[config.mk]
export PLATFORM = asap7
export DESIGN_NAME = ritc_vdd_dac_loader
export DESIGN_NICKNAME = d
export VERILOG_FILES = /design/src/rtl/ritc_vdd_dac_pkg.sv /design/src/rtl/ritc_spi_frame_tx.sv /design/src/rtl/ritc_vdd_dac_loader.sv
export SDC_FILE = /design/constraint.sdc
export NUM_CORES = 1
export LEC_CHECK = 0
export ABC_AREA = 0
export BUFFER_PORTS_ARGS = -buffer_cell BUFx2_ASAP7_75t_R
export CORE_MARGIN = 1
export CORE_UTILIZATION = 54
export CORNER = WC
export CTS_CLUSTER_DIAMETER = 50
export DETAILED_ROUTE_END_ITERATION = 12
export PLACE_DENSITY_LB_ADDON = 0.3
export REMOVE_ABC_BUFFERS = 1
export SETUP_SLACK_MARGIN = 40.0
export SYNTH_ARGS = -nofsm -noshare
export SYNTH_HDL_FRONTEND = slang
export SYNTH_SLANG_ARGS = --single-unit
[constraint.sdc]
# times in ps, capacitances in fF
create_clock -name user_clk_i -period 400 [get_ports user_clk_i]
set_input_delay 0 -clock user_clk_i [delete_from_list [all_inputs] [get_ports user_clk_i]]
set_output_delay 0 -clock user_clk_i [all_outputs]
set_load 1 [all_outputs]
[src/rtl/ritc_vdd_dac_pkg.sv]
// Shared definitions for the RITC VDD DAC loader: widths, sequencer states and frame layout.
package ritc_vdd_dac_pkg;

  localparam int unsigned FRAME_W = 16;
  localparam int unsigned DATA_W  = 12;

  typedef enum logic [1:0] {IDLE, FRAME, GAP, CHECK} state_e;

  // Frame layout, MSB first on the wire: {cmd[2:0], channel, code[11:0]}.
  function automatic logic [FRAME_W-1:0] build_frame(input logic [2:0]        cmd,
                                                     input logic              ch,
                                                     input logic [DATA_W-1:0] code);
    return {cmd, ch, code};
  endfunction

endpackage

[src/rtl/ritc_spi_frame_tx.sv]
// Single 16-bit SPI frame serializer: CS_n low for 33*CLK_DIV cycles, data MSB first,
// launched on falling SCLK and sampled by the DAC on rising SCLK.
module ritc_spi_frame_tx import ritc_vdd_dac_pkg::*; #(
  parameter int unsigned CLK_DIV = 4
) (
  input  logic               clk,
  input  logic               rst_n,
  input  logic               start,
  input  logic [FRAME_W-1:0] word,
  output logic               cs_n,
  output logic               sclk,
  output logic               din,
  output logic               frame_done
);

  localparam logic [7:0] DIV_LAST = 8'(CLK_DIV - 1);

  logic [7:0]         div_q;
  logic [4:0]         bit_q;
  logic [FRAME_W-1:0] sh_q;
  logic               cs_n_q;
  logic               sclk_q;
  logic               div_last;

  assign div_last = (div_q == DIV_LAST);
  // High during the last cycle of the trailing low phase; CS_n rises at the next edge.
  assign frame_done = ~cs_n_q & ~sclk_q & div_last & (bit_q == 5'd16);

  always_ff @(posedge clk or negedge rst_n) begin
    if (!rst_n) begin
      cs_n_q <= 1'b1;
      sclk_q <= 1'b0;
      div_q  <= '0;
      bit_q  <= '0;
      sh_q   <= '0;
    end else if (cs_n_q) begin
      if (start) begin
        cs_n_q <= 1'b0;
        sclk_q <= 1'b0;
        div_q  <= '0;
        bit_q  <= '0;
        sh_q   <= word;
      end
    end else if (div_last) begin
      div_q <= '0;
      if (sclk_q) begin
        sclk_q <= 1'b0;
        sh_q   <= sh_q << 1;
        bit_q  <= bit_q + 5'd1;
      end else if (bit_q == 5'd16) begin
        cs_n_q <= 1'b1;
        sh_q   <= '0;
      end else begin
        sclk_q <= 1'b1;
      end
    end else begin
      div_q <= div_q + 8'd1;
    end
  end

  assign cs_n = cs_n_q;
  assign sclk = sclk_q;
  assign din  = sh_q[FRAME_W-1] & ~cs_n_q;

endmodule

[src/rtl/ritc_vdd_dac_loader.sv]
// Stages the two RITC VDD servo codes and, on each update rising edge, loads them into the
// dual-channel DAC as two SPI frames (R0 then R1), folding mid-sequence updates into one rerun.
module ritc_vdd_dac_loader import ritc_vdd_dac_pkg::*; #(
  parameter int unsigned CLK_DIV = 4,
  parameter int unsigned CS_GAP  = 2,
  parameter logic [2:0]  DAC_CMD = 3'b001
) (
  input  logic              user_clk_i,
  input  logic              user_rst_n_i,
  input  logic              servo_addr_i,
  input  logic              servo_wr_i,
  input  logic              servo_update_i,
  input  logic [DATA_W-1:0] servo_i,
  output logic              dac_cs_n_o,
  output logic              dac_sclk_o,
  output logic              dac_din_o,
  output logic              busy_o,
  output logic              done_o,
  output logic [DATA_W-1:0] vdd_r0_o,
  output logic [DATA_W-1:0] vdd_r1_o
);

  localparam logic [7:0] GAP_LAST = 8'(CS_GAP - 1);

  state_e            state_q, state_d;
  logic              ch_q, ch_d;
  logic [7:0]        gap_q, gap_d;
  logic              pend_q, pend_d;
  logic              busy_q, busy_d;
  logic              done_q, done_d;
  logic              upd_q;
  logic [DATA_W-1:0] stage0_q, stage1_q;
  logic [DATA_W-1:0] act0_q, act0_d, act1_q, act1_d;
  logic              upd_edge;
  logic              tx_start, tx_ch, tx_done, tx_cs_n;
  logic [FRAME_W-1:0] tx_word;

  assign upd_edge = servo_update_i & ~upd_q;

  always_ff @(posedge user_clk_i or negedge user_rst_n_i) begin
    if (!user_rst_n_i) begin
      stage0_q <= '0;
      stage1_q <= '0;
    end else if (servo_wr_i) begin
      if (servo_addr_i) stage1_q <= servo_i;
      else              stage0_q <= servo_i;
    end
  end

  always_comb begin
    state_d  = state_q;
    ch_d     = ch_q;
    gap_d    = gap_q;
    pend_d   = pend_q;
    busy_d   = busy_q;
    done_d   = 1'b0;
    act0_d   = act0_q;
    act1_d   = act1_q;
    tx_start = 1'b0;
    tx_ch    = ch_q;
    if (upd_edge && state_q != IDLE) pend_d = 1'b1;
    unique case (state_q)
      IDLE: begin
        if (upd_edge) begin
          act0_d  = stage0_q;
          act1_d  = stage1_q;
          busy_d  = 1'b1;
          ch_d    = 1'b0;
          state_d = FRAME;
        end
      end
      FRAME: begin
        tx_start = tx_cs_n;
        if (tx_done) begin
          gap_d   = '0;
          state_d = GAP;
        end
      end
      GAP: begin
        gap_d = gap_q + 8'd1;
        if (gap_q == GAP_LAST) begin
          if (!ch_q) begin
            // Launch R1 in the last gap cycle so CS_n stays high exactly CS_GAP cycles.
            tx_start = 1'b1;
            tx_ch    = 1'b1;
            ch_d     = 1'b1;
            state_d  = FRAME;
          end else begin
            state_d = CHECK;
          end
        end
      end
      CHECK: begin
        if (pend_q || upd_edge) begin
          pend_d  = 1'b0;
          act0_d  = stage0_q;
          act1_d  = stage1_q;
          ch_d    = 1'b0;
          state_d = FRAME;
        end else begin
          busy_d  = 1'b0;
          done_d  = 1'b1;
          state_d = IDLE;
        end
      end
      default: state_d = IDLE;
    endcase
  end

  always_ff @(posedge user_clk_i or negedge user_rst_n_i) begin
    if (!user_rst_n_i) begin
      state_q <= IDLE;
      ch_q    <= 1'b0;
      gap_q   <= '0;
      pend_q  <= 1'b0;
      busy_q  <= 1'b0;
      done_q  <= 1'b0;
      upd_q   <= 1'b0;
      act0_q  <= '0;
      act1_q  <= '0;
    end else begin
      state_q <= state_d;
      ch_q    <= ch_d;
      gap_q   <= gap_d;
      pend_q  <= pend_d;
      busy_q  <= busy_d;
      done_q  <= done_d;
      upd_q   <= servo_update_i;
      act0_q  <= act0_d;
      act1_q  <= act1_d;
    end
  end

  assign tx_word = build_frame(DAC_CMD, tx_ch, tx_ch ? act1_q : act0_q);

  ritc_spi_frame_tx #(
    .CLK_DIV (CLK_DIV)
  ) u_tx (
    .clk        (user_clk_i),
    .rst_n      (user_rst_n_i),
    .start      (tx_start),
    .word       (tx_word),
    .cs_n       (tx_cs_n),
    .sclk       (dac_sclk_o),
    .din        (dac_din_o),
    .frame_done (tx_done)
  );

  assign dac_cs_n_o = tx_cs_n;
  assign busy_o     = busy_q;
  assign done_o     = done_q;
  assign vdd_r0_o   = act0_q;
  assign vdd_r1_o   = act1_q;

endmodule

==> impl_metrics.yaml, run 1 <==
yosys:
  netlist_top_cells_area: "DFFASRHQNx1 (51%), AO21x1 (7.7%), OA21x2 (6.9%)"
  yosysTopAreaCellShare_pct: 51.3
  synth_most_common_cell: "DFFASRHQNx1"
  synth.yosys.seq_area_share_pct: 51.3
  yosys_warnings: 1
  synth_common_cells: "DFFASRHQNx1 (94), INVx1 (62), AO21x1 (61)"
  ys_types: 31
  syn_area_sq_um: 69.4
  syn_inst: 475
  synth_flop_cell: "DFFASRHQNx1"
  async_flop_share_pct: 100
  syn_area_per_cell_sq_um: 0.146
  synth_top_area_cell: "DFFASRHQNx1"
  synth_seq_cells: 94
route:
  firstDrtPassIters: 6
  drt_iter0_markers: 164
  via_per_inst: 6.52
  ant_nets: 0
  vias: 5397
  drc: 0
  drt-total-wl_microns: 1440
  avgRoutedWirePerCell_microns: 1.74
floorplanning:
  dieArea_sq_um: 178
  core_area_sq_um: 125
  start_util_pct: 55.6
  ios: 46
  rows: 41
  die_y_microns: 13.3
  dieWidth_microns: 13.3
place:
  place_inst: 726
  gp_congestion: 0.525
  post-place-ws_ps: -5.77
  portBuffers: 45
  hpwl_microns: 920
clock_network:
  clkTransAtPathRegs_ps: 41
  ctsHtreeMaxLevel: 3
  cts_made_buffers: 9
  clock_latency_ps: 96
  clock-sinks: 94
  clockBufferDepth: 2
  tritoncts: "done"
  root_buffer: "BUFx4"
sta:
  fmax_mhz: 2480
  final_max_slew_viol_count: 0
  period_needed_ps: 403
  hold_viol: 0
  rsz0062_at_grt: "yes"
  tightest_slew_ps: 177
  final.setup.worst_slack_ps: -3.14
  setup_viol: 11
  finalSetupTns_ps: -12.8
  fin_crit_sh_pct: 101
  finalHoldWorstSlack_ps: 4.61
  max_slew_margin_pct: 44.8
  finClkSkew_ps: 6.68
cells_and_area:
  final_cells: 828
  diodes: 0
  drive_gt1_share_pct: 42.9
  nNetsFinal: 759
  syn_to_final_growth_pct: 34.7
global_routing:
  track_usage_pct: 10.2
  grt_pass1_wl_microns: 2380
  grt_max_degree: 54
  overflow: 0
  grt_pass1_vias: 5125
critical_path:
  crit_path_start_kind: "flip-flop"
  crit_required_ps: 466
  endpoint_kind: "flip-flop"
  cp.arrival_ps: 470
  worstPathMaxFanout: 6
  crit_type: "reg2reg"
outcome:
  status: "finished, violations left"
  violations: "setup timing"
pwr:
  power_mw: 0.521
  ir_worst_vdd_mv: 3.34
  p_leak_nw: 1110
  power.density_mw_per_mm2: 5570
worst_hold_path:
  hold_class: "in2async"
job:
  max-cap-violations: 0
-- per-layer routing --
layer | wire length, microns | global-route usage [%] | up-vias
M7 | 0 | 0 | -
M6 | 0 | 0 | 0
M5 | 34 | 3.01 | 0
M4 | 152 | 3.16 | 38
M3 | 766 | 21.5 | 357
M2 | 488 | 22.4 | 2951
M1 | - | - | 2051
-- what timing repair did --
action                     CTS  global route
gates cloned                 6             0
setup endpoints to repair   67            64
pin swaps                   18            10
setup buffers               18             7
hold endpoints to repair    81             0
hold buffers                56             0
-- power breakdown --
part           switching [mW]  leakage [nW]  internal (mW)
combinational          0.0744           878         0.0826
clock                  0.0701          26.5         0.0509
sequential             0.0242           208          0.218
-- flip-flops by register name, indices dropped and copies added (netlist names), 2 cells and up --
register / flops
u_tx.sh_q: 16
gap_q: 8
vdd_r1_o: 12
u_tx.div_q: 8
state_q: 2
stage0_q: 12
stage1_q: 12
vdd_r0_o: 12
u_tx.bit_q: 5
-- worst paths after layout --
kind                          startpoint             to  slack, ps  depth (start not counted)
setup / recovery                gap_q[4]  u_tx.bit_q[3]         -3                          6
max in group asynchronous   user_rst_n_i      u_tx.cs_n        304                          5
hold reg to reg            u_tx.sh_q[13]  u_tx.sh_q[13]         86                          1
min in group user_clk_i      servo_i[11]   stage1_q[11]          9                          5
setup reg to reg                gap_q[4]  u_tx.bit_q[3]         -3                          6
hold / removal              user_rst_n_i    stage1_q[2]          5                          5
-- metrics by stage --
stage	instance area, sq um	util (%)
floorplan	71.1	-
global placement	81.9	65.6
detailed placement	81.9	65.6
CTS	91.4	73.1
global route	93.5	74.9
finish	93.5	74.9
-- kinds of logic (layout without fill, tap and decap cells) --
group,count (synthesis),count (layout),synth area share [%]
other,1,94,0.0630
AO/OA/AOI/OAI,163,163,24.7
buffers and inverters,92,270,7.41
AND/OR/NAND/NOR,125,125,16.5
flip-flops,94,94,51.3
-- layout by cell type (no fill, tap or decap), drive strengths merged, types with 4 or more instances in the layout --
cell type  instances
AND3               9
NAND2             36
AOI21              5
INV               65
OA21              47
AO221             12
OR4                8
OR3                4
AND5               4
NOR2              42
DFFASRHQN         94
AND4               7
TIEHI             94
OA211             17
OAI21             10
AO21              62
BUF              205
AND2               9
-- critical path, stage by stage (launching register included) --
cell	delay [ps]
DFFASRHQNx1	112
BUFx3	42
AND5x2	48
AO21x2	55
BUFx6f	40
OA211x2	55
OAI21x1	20
-- area by class of cell --
class / count / area, sq um
tie cells: 94 / 4.11
clock buffers: 12 / 1.37
well taps: 82 / 2.39
clock inverters: 3 / 0.219
fillers: 531 / 31.4
flip-flops and latches: 94 / 35.6
inverters: 62 / 2.73
multi-input cells: 288 / 30.7
repair buffers: 193 / 16.4
Note: power is estimated with default switching activity, not from simulation.
==> run 2, diff against run 1 <==
--- a/config.mk
+++ b/config.mk
@@ -12,7 +12,7 @@
 export CORNER = WC
 export CTS_CLUSTER_DIAMETER = 50
 export DETAILED_ROUTE_END_ITERATION = 12
-export PLACE_DENSITY_LB_ADDON = 0.3
+export PLACE_DENSITY = 0.85
 export REMOVE_ABC_BUFFERS = 1
 export SETUP_SLACK_MARGIN = 40.0
 export SYNTH_ARGS = -nofsm -noshare
==> impl_metrics.yaml, run 2 (same netlist as run 1, synthesis figures left out) <==
floorplanning:
  start_util_pct: 55.6
  dieWidth_microns: 13.3
  ios: 46
  dieArea_sq_um: 178
  die_y_microns: 13.3
  rows: 41
  core_area_sq_um: 125
pwr:
  p_leak_nw: 1160
  ir_worst_vdd_mv: 3.13
  power.density_mw_per_mm2: 5560
cells_and_area:
  drive_gt1_share_pct: 44.7
  largest_register_ff_count: 16
  layout_common_cells: "BUFx2 (160), DFFASRHQNx1 (94), TIEHIx1 (94), AO21x1 (61), INVx1 (60)"
  design_area_sq_um: 95.8
  multi_input_area_sq_um: 31.8
  regMostFlops: "u_tx.sh_q"
  syn_to_final_growth_pct: 38.0
  regArea_sq_um: 35.6
  final_common_cell: "BUFx2"
  final_cells: 843
  diodes: 0
  fillers: 415
  nNetsFinal: 773
outcome:
  violations: "setup timing"
  status: "finished, violations left"
place:
  place_inst: 720
  gp_congestion: 0.550
  dpl_cell_area_sq_um: 81.5
  hpwl_microns: 933
  portBuffers: 45
route:
  avgRoutedWirePerCell_microns: 2.06
  via_per_inst: 6.94
  drc: 0
  ant_nets: 0
  drt_iter0_markers: 220
  firstDrtPassIters: 4
  drt-total-wl_microns: 1730
  vias: 5853
job:
  max-cap-violations: 0
global_routing:
  grt_max_degree: 47
  overflow: 0
  track_usage_pct: 11.2
  grt_pass1_vias: 5329
  grt_pass1_wl_microns: 2580
clock_network:
  tritoncts: "done"
  clock_latency_ps: 97
  clockBufferDepth: 2
  root_buffer: "BUFx4"
  clock-sinks: 94
  clkTransAtPathRegs_ps: 43
  cts_made_buffers: 9
  ctsHtreeMaxLevel: 3
critical_path:
  cp.arrival_ps: 477
  r2r_slack_ps: -10
  crit_required_ps: 467
  crit_path_start_kind: "flip-flop"
  r2r-end: "u_tx.sh_q[10]"
  reg2reg_depth: 6
  worstPathMaxFanout: 12
  timing.rr.start: "gap_q[6]"
  crit_type: "reg2reg"
  endpoint_kind: "flip-flop"
worst_hold_path:
  holdPathStages: 3
  hold_class: "in2reg"
  hold_end: "stage1_q[1]"
  hp-start: "servo_addr_i"
sta:
  final.setup.worst_slack_ps: -10.3
  period_needed_ps: 410
  finClkSkew_ps: 7.57
  tightest_slew_ps: 175
  max_slew_margin_pct: 45.3
  rsz0062_at_grt: "yes"
  fmax_mhz: 2440
  fin_crit_sh_pct: 103
  setup_viol: 15
  final_max_slew_viol_count: 0
  hold_viol: 0
[run 2: how the worst max path moves through the flow]
stage               endpoint       from  depth (start not counted)
2_1_floorplan   u_tx.sh_q[0]  u_tx.cs_n                          5
3_3_place_gp    u_tx.sh_q[7]   gap_q[5]                          5
3_5_place_dp    u_tx.sh_q[8]   gap_q[5]                          5
4_1_cts         u_tx.sh_q[8]   gap_q[1]                          6
5_1_grt        u_tx.sh_q[10]   gap_q[2]                          6
6_report       u_tx.sh_q[10]   gap_q[6]                          6
[run 2: what timing repair did]
action                                 CTS  global route
hold buffers                            56             0
cloned                                   6             3
setup buffers                           24            18
endpoints found under the hold margin   74             0
pin swaps                               40            25
setup endpoints to repair               66            66
[run 2: report_power, final]
part / internal [mW] / total (mW) / switching (mW)
clock: 0.0586 / 0.130 / 0.0715
sequential: 0.218 / 0.242 / 0.0244
combinational: 0.0821 / 0.160 / 0.0772
[run 2: layout make-up]
class | instances | area share, %
clock buffer | 14 | 1.69
clock inverter | 2 | 0.167
inverter | 62 | 2.88
multi-input combinational | 289 | 33.2
sequential | 94 | 37.2
tap | 82 | 2.50
tie | 94 | 4.29
timing repair buffer | 206 | 18.1
[run 2: layer usage]
metal  global-route usage, %  routed length (microns)  vias up
M7                         0                        3        -
M5                      2.67                       45        2
M6                         0                        0        2
M1                         -                        -     2082
M4                      2.10                      209       53
M2                      23.5                      505     3163
M3                      25.8                      970      551
[run 2: metrics by stage]
| stage | setup slack [ps] | total power, mW | hold WS, ps | utilization, % | TNS (ps) |
|---|---|---|---|---|---|
| 6_report | -10.3 | 0.533 | 10.2 | 76.7 | -91.0 |
| 5_1_grt | -21.7 | 0.548 | 7.27 | 76.7 | -347 |
| 4_1_cts | -6.26 | 0.522 | 8.40 | 73.9 | -22.7 |
| 3_5_place_dp | -23.6 | 0.382 | 12.1 | 65.3 | -265 |
| 3_3_place_gp | -8.28 | 0.380 | 11.2 | 65.3 | -88.6 |
| 2_1_floorplan | -255 | 0.329 | -42.8 | - | -10748 |
[run 2: critical path, cell delays in order, from the launching register on]
cell and delay, ps:
DFFASRHQNx1 106, AND4x1 58, AND5x2 58, AO21x2 50
BUFx6f 40, AO21x1 33, OA21x2 33
==> run 3, diff against run 2 <==
--- a/config.mk
+++ b/config.mk
@@ -17,4 +17,6 @@
 export SETUP_SLACK_MARGIN = 40.0
 export SYNTH_ARGS = -nofsm -noshare
 export SYNTH_HDL_FRONTEND = slang
+export SYNTH_HIERARCHICAL = 1
+export SYNTH_MINIMUM_KEEP_SIZE = 0
 export SYNTH_SLANG_ARGS = --single-unit
==> impl_metrics.yaml, run 3 <==
sta:
  tightest_slew_ps: 161
  hold_viol: 0
  fin_crit_sh_pct: 112
  final.setup.worst_slack_ps: -49.2
  finalHoldWorstSlack_ps: 2.92
  setup_viol: 41
  final_max_slew_viol_count: 0
  finalSetupTns_ps: -1153
  rsz0062_at_grt: "yes"
  fmax_mhz: 2230
  period_needed_ps: 449
  max_slew_margin_pct: 49.7
  finClkSkew_ps: 7.41
outcome:
  status: "finished, violations left"
  violations: "setup timing"
global_routing:
  track_usage_pct: 10.2
  grt_pass1_wl_microns: 2420
  overflow: 0
  grt_pass1_vias: 5131
  grt_max_degree: 52
floorplanning:
  ios: 46
  dieWidth_microns: 13.6
  dieArea_sq_um: 186
  rows: 42
  die_y_microns: 13.6
  start_util_pct: 55.6
  core_area_sq_um: 132
cells_and_area:
  regMostFlops: "u_tx/sh_q"
  design_area_sq_um: 94.2
  largest_register_ff_count: 16
  nNetsFinal: 755
  regArea_sq_um: 35.6
  drive_gt1_share_pct: 36.7
  multi_input_area_sq_um: 31.8
  final_common_cell: "BUFx2"
  syn_to_final_growth_pct: 28.6
  fillers: 543
  diodes: 0
  layout_common_cells: "BUFx2 (151), TIEHIx1 (95), DFFASRHQNx1 (94), INVx1 (53), NOR2x1 (46)"
clock_network:
  root_buffer: "BUFx4"
  cts_made_buffers: 9
  clockBufferDepth: 2
  clock-sinks: 94
  ctsHtreeMaxLevel: 3
  tritoncts: "done"
  clock_latency_ps: 99
  clkTransAtPathRegs_ps: 46
critical_path:
  crit_type: "reg2reg"
  crit_path_start_kind: "flip-flop"
  endpoint_kind: "flip-flop"
  timing.rr.start: "u_tx/div_q[7]"
  crit_start: "u_tx/div_q[7]"
  worstPathMaxFanout: 7
  crit_required_ps: 494
  cp.arrival_ps: 543
place:
  hpwl_microns: 976
  portBuffers: 45
  gp_congestion: 0.574
  dpl_cell_area_sq_um: 84.5
  post-place-ws_ps: -52.9
yosys:
  ys_types: 40
  synth_most_common_cell: "DFFASRHQNx1"
  synth.yosys.seq_area_share_pct: 48.6
  syn_area_per_cell_sq_um: 0.151
  syn_inst: 484
  synth_top_area_cell: "DFFASRHQNx1"
  yosysTopAreaCellShare_pct: 48.6
  synth_common_cells: "DFFASRHQNx1 (94), INVx1 (53), NOR2x1 (47)"
  async_flop_share_pct: 100
  netlist_top_cells_area: "DFFASRHQNx1 (49%), NOR2x1 (5.6%), AO21x1 (5.1%)"
  synth_flop_cell: "DFFASRHQNx1"
  syn_area_sq_um: 73.3
  yosys_warnings: 33
  synth_seq_cells: 94
route:
  drt-total-wl_microns: 1520
  ant_nets: 0
  via_per_inst: 6.76
  drt_iter0_markers: 174
  firstDrtPassIters: 4
  vias: 5593
  avgRoutedWirePerCell_microns: 1.83
  drc: 0
job:
  max-cap-violations: 0
pwr:
  ir_worst_vdd_mv: 2.93
  power.density_mw_per_mm2: 5100
  p_leak_nw: 1080
worst_hold_path:
  hold_class: "in2async"
run 3: cell count changes after synthesis, moves of 13 or more:
cell	before	now
OA21x2	47	8
AND4x1	7	32
NAND2x1	36	12
AOI21x1	5	25
AO21x1	61	43
OR2x2	3	20
AOI221x1	0	15
OA211x2	17	3
AOI22x1	0	13
run 3: layer usage:
layer | GRT usage (%) | wire length [microns] | vias up
M5 | 3.13 | 40 | 0
M1 | - | - | 2078
M3 | 22.4 | 844 | 428
M6 | 0 | 0 | 0
M4 | 1.95 | 146 | 42
M7 | 0 | 0 | -
M2 | 22.3 | 485 | 3045
run 3: cell type report:
class | count | area share [%]
Tie cell | 97 | 4.50
Clock buffer | 10 | 1.19
Clock inverter | 6 | 1.10
Inverter | 55 | 2.60
Tap cell | 84 | 2.60
Sequential cell | 94 | 37.8
Multi-Input combinational cell | 296 | 33.7
Timing Repair Buffer | 185 | 16.5
run 3: worst paths after layout:
| check | end | slack, ps | cells after the start |
|---|---|---|---|
| min in group user_clk_i | stage1_q[11] | 5 | 3 |
| worst max-delay path | gap_q[3] | -49 | 8 |
| worst min register to register | vdd_r0_o[7] | 89 | 1 |
| worst max register to register | gap_q[3] | -49 | 8 |
| max in group asynchronous | u_tx/cs_n | 321 | 5 |
| worst min-delay path | stage1_q[10] | 3 | 5 |
run 3: power breakdown:
part / switching [mW] / internal (mW) / leakage [nW]
clock: 0.0818 / 0.0481 / 29.6
sequential: 0.0292 / 0.200 / 214
combinational: 0.0556 / 0.0644 / 833
total: 0.167 / 0.312 / 1080
run 3: kinds of logic (layout without fill, tap and decap cells):
logic type	after synthesis	after routing	synth area share, %
AOI/OAI and AO/OA	121	122	20.0
buffers and inverters	92	256	8.44
DFF	94	94	48.6
other	3	97	0.179
and+or+nand+nor	174	174	22.7
run 3: timing repair:
| action | in CTS | in global routing |
|---|---|---|
| hold endpoints to repair | 79 | 2 |
| pin swaps | 18 | 10 |
| hold buffers | 59 | 3 |
| endpoints found under the setup margin | 65 | 67 |
| cloned | 2 | 3 |
| setup buffers | 7 | 6 |
run 3: worst max-delay path, stage by stage (launching register included):
cell and delay [ps]:
DFFASRHQNx1 96, AND4x1 54, AND3x1 45, AND5x1 62
INVx1 21, OR3x2 70, BUFx3 39, AND3x1 24
AO21x1 32
run 3: metrics by stage:
stage	total power, mW	instances	utilization [%]
finish	0.480	827	71.6
global route	0.496	827	71.6
CTS	0.475	815	70.2
detailed placement	0.341	731	64.2
global placement	0.339	731	64.2
floorplan	0.299	541	-
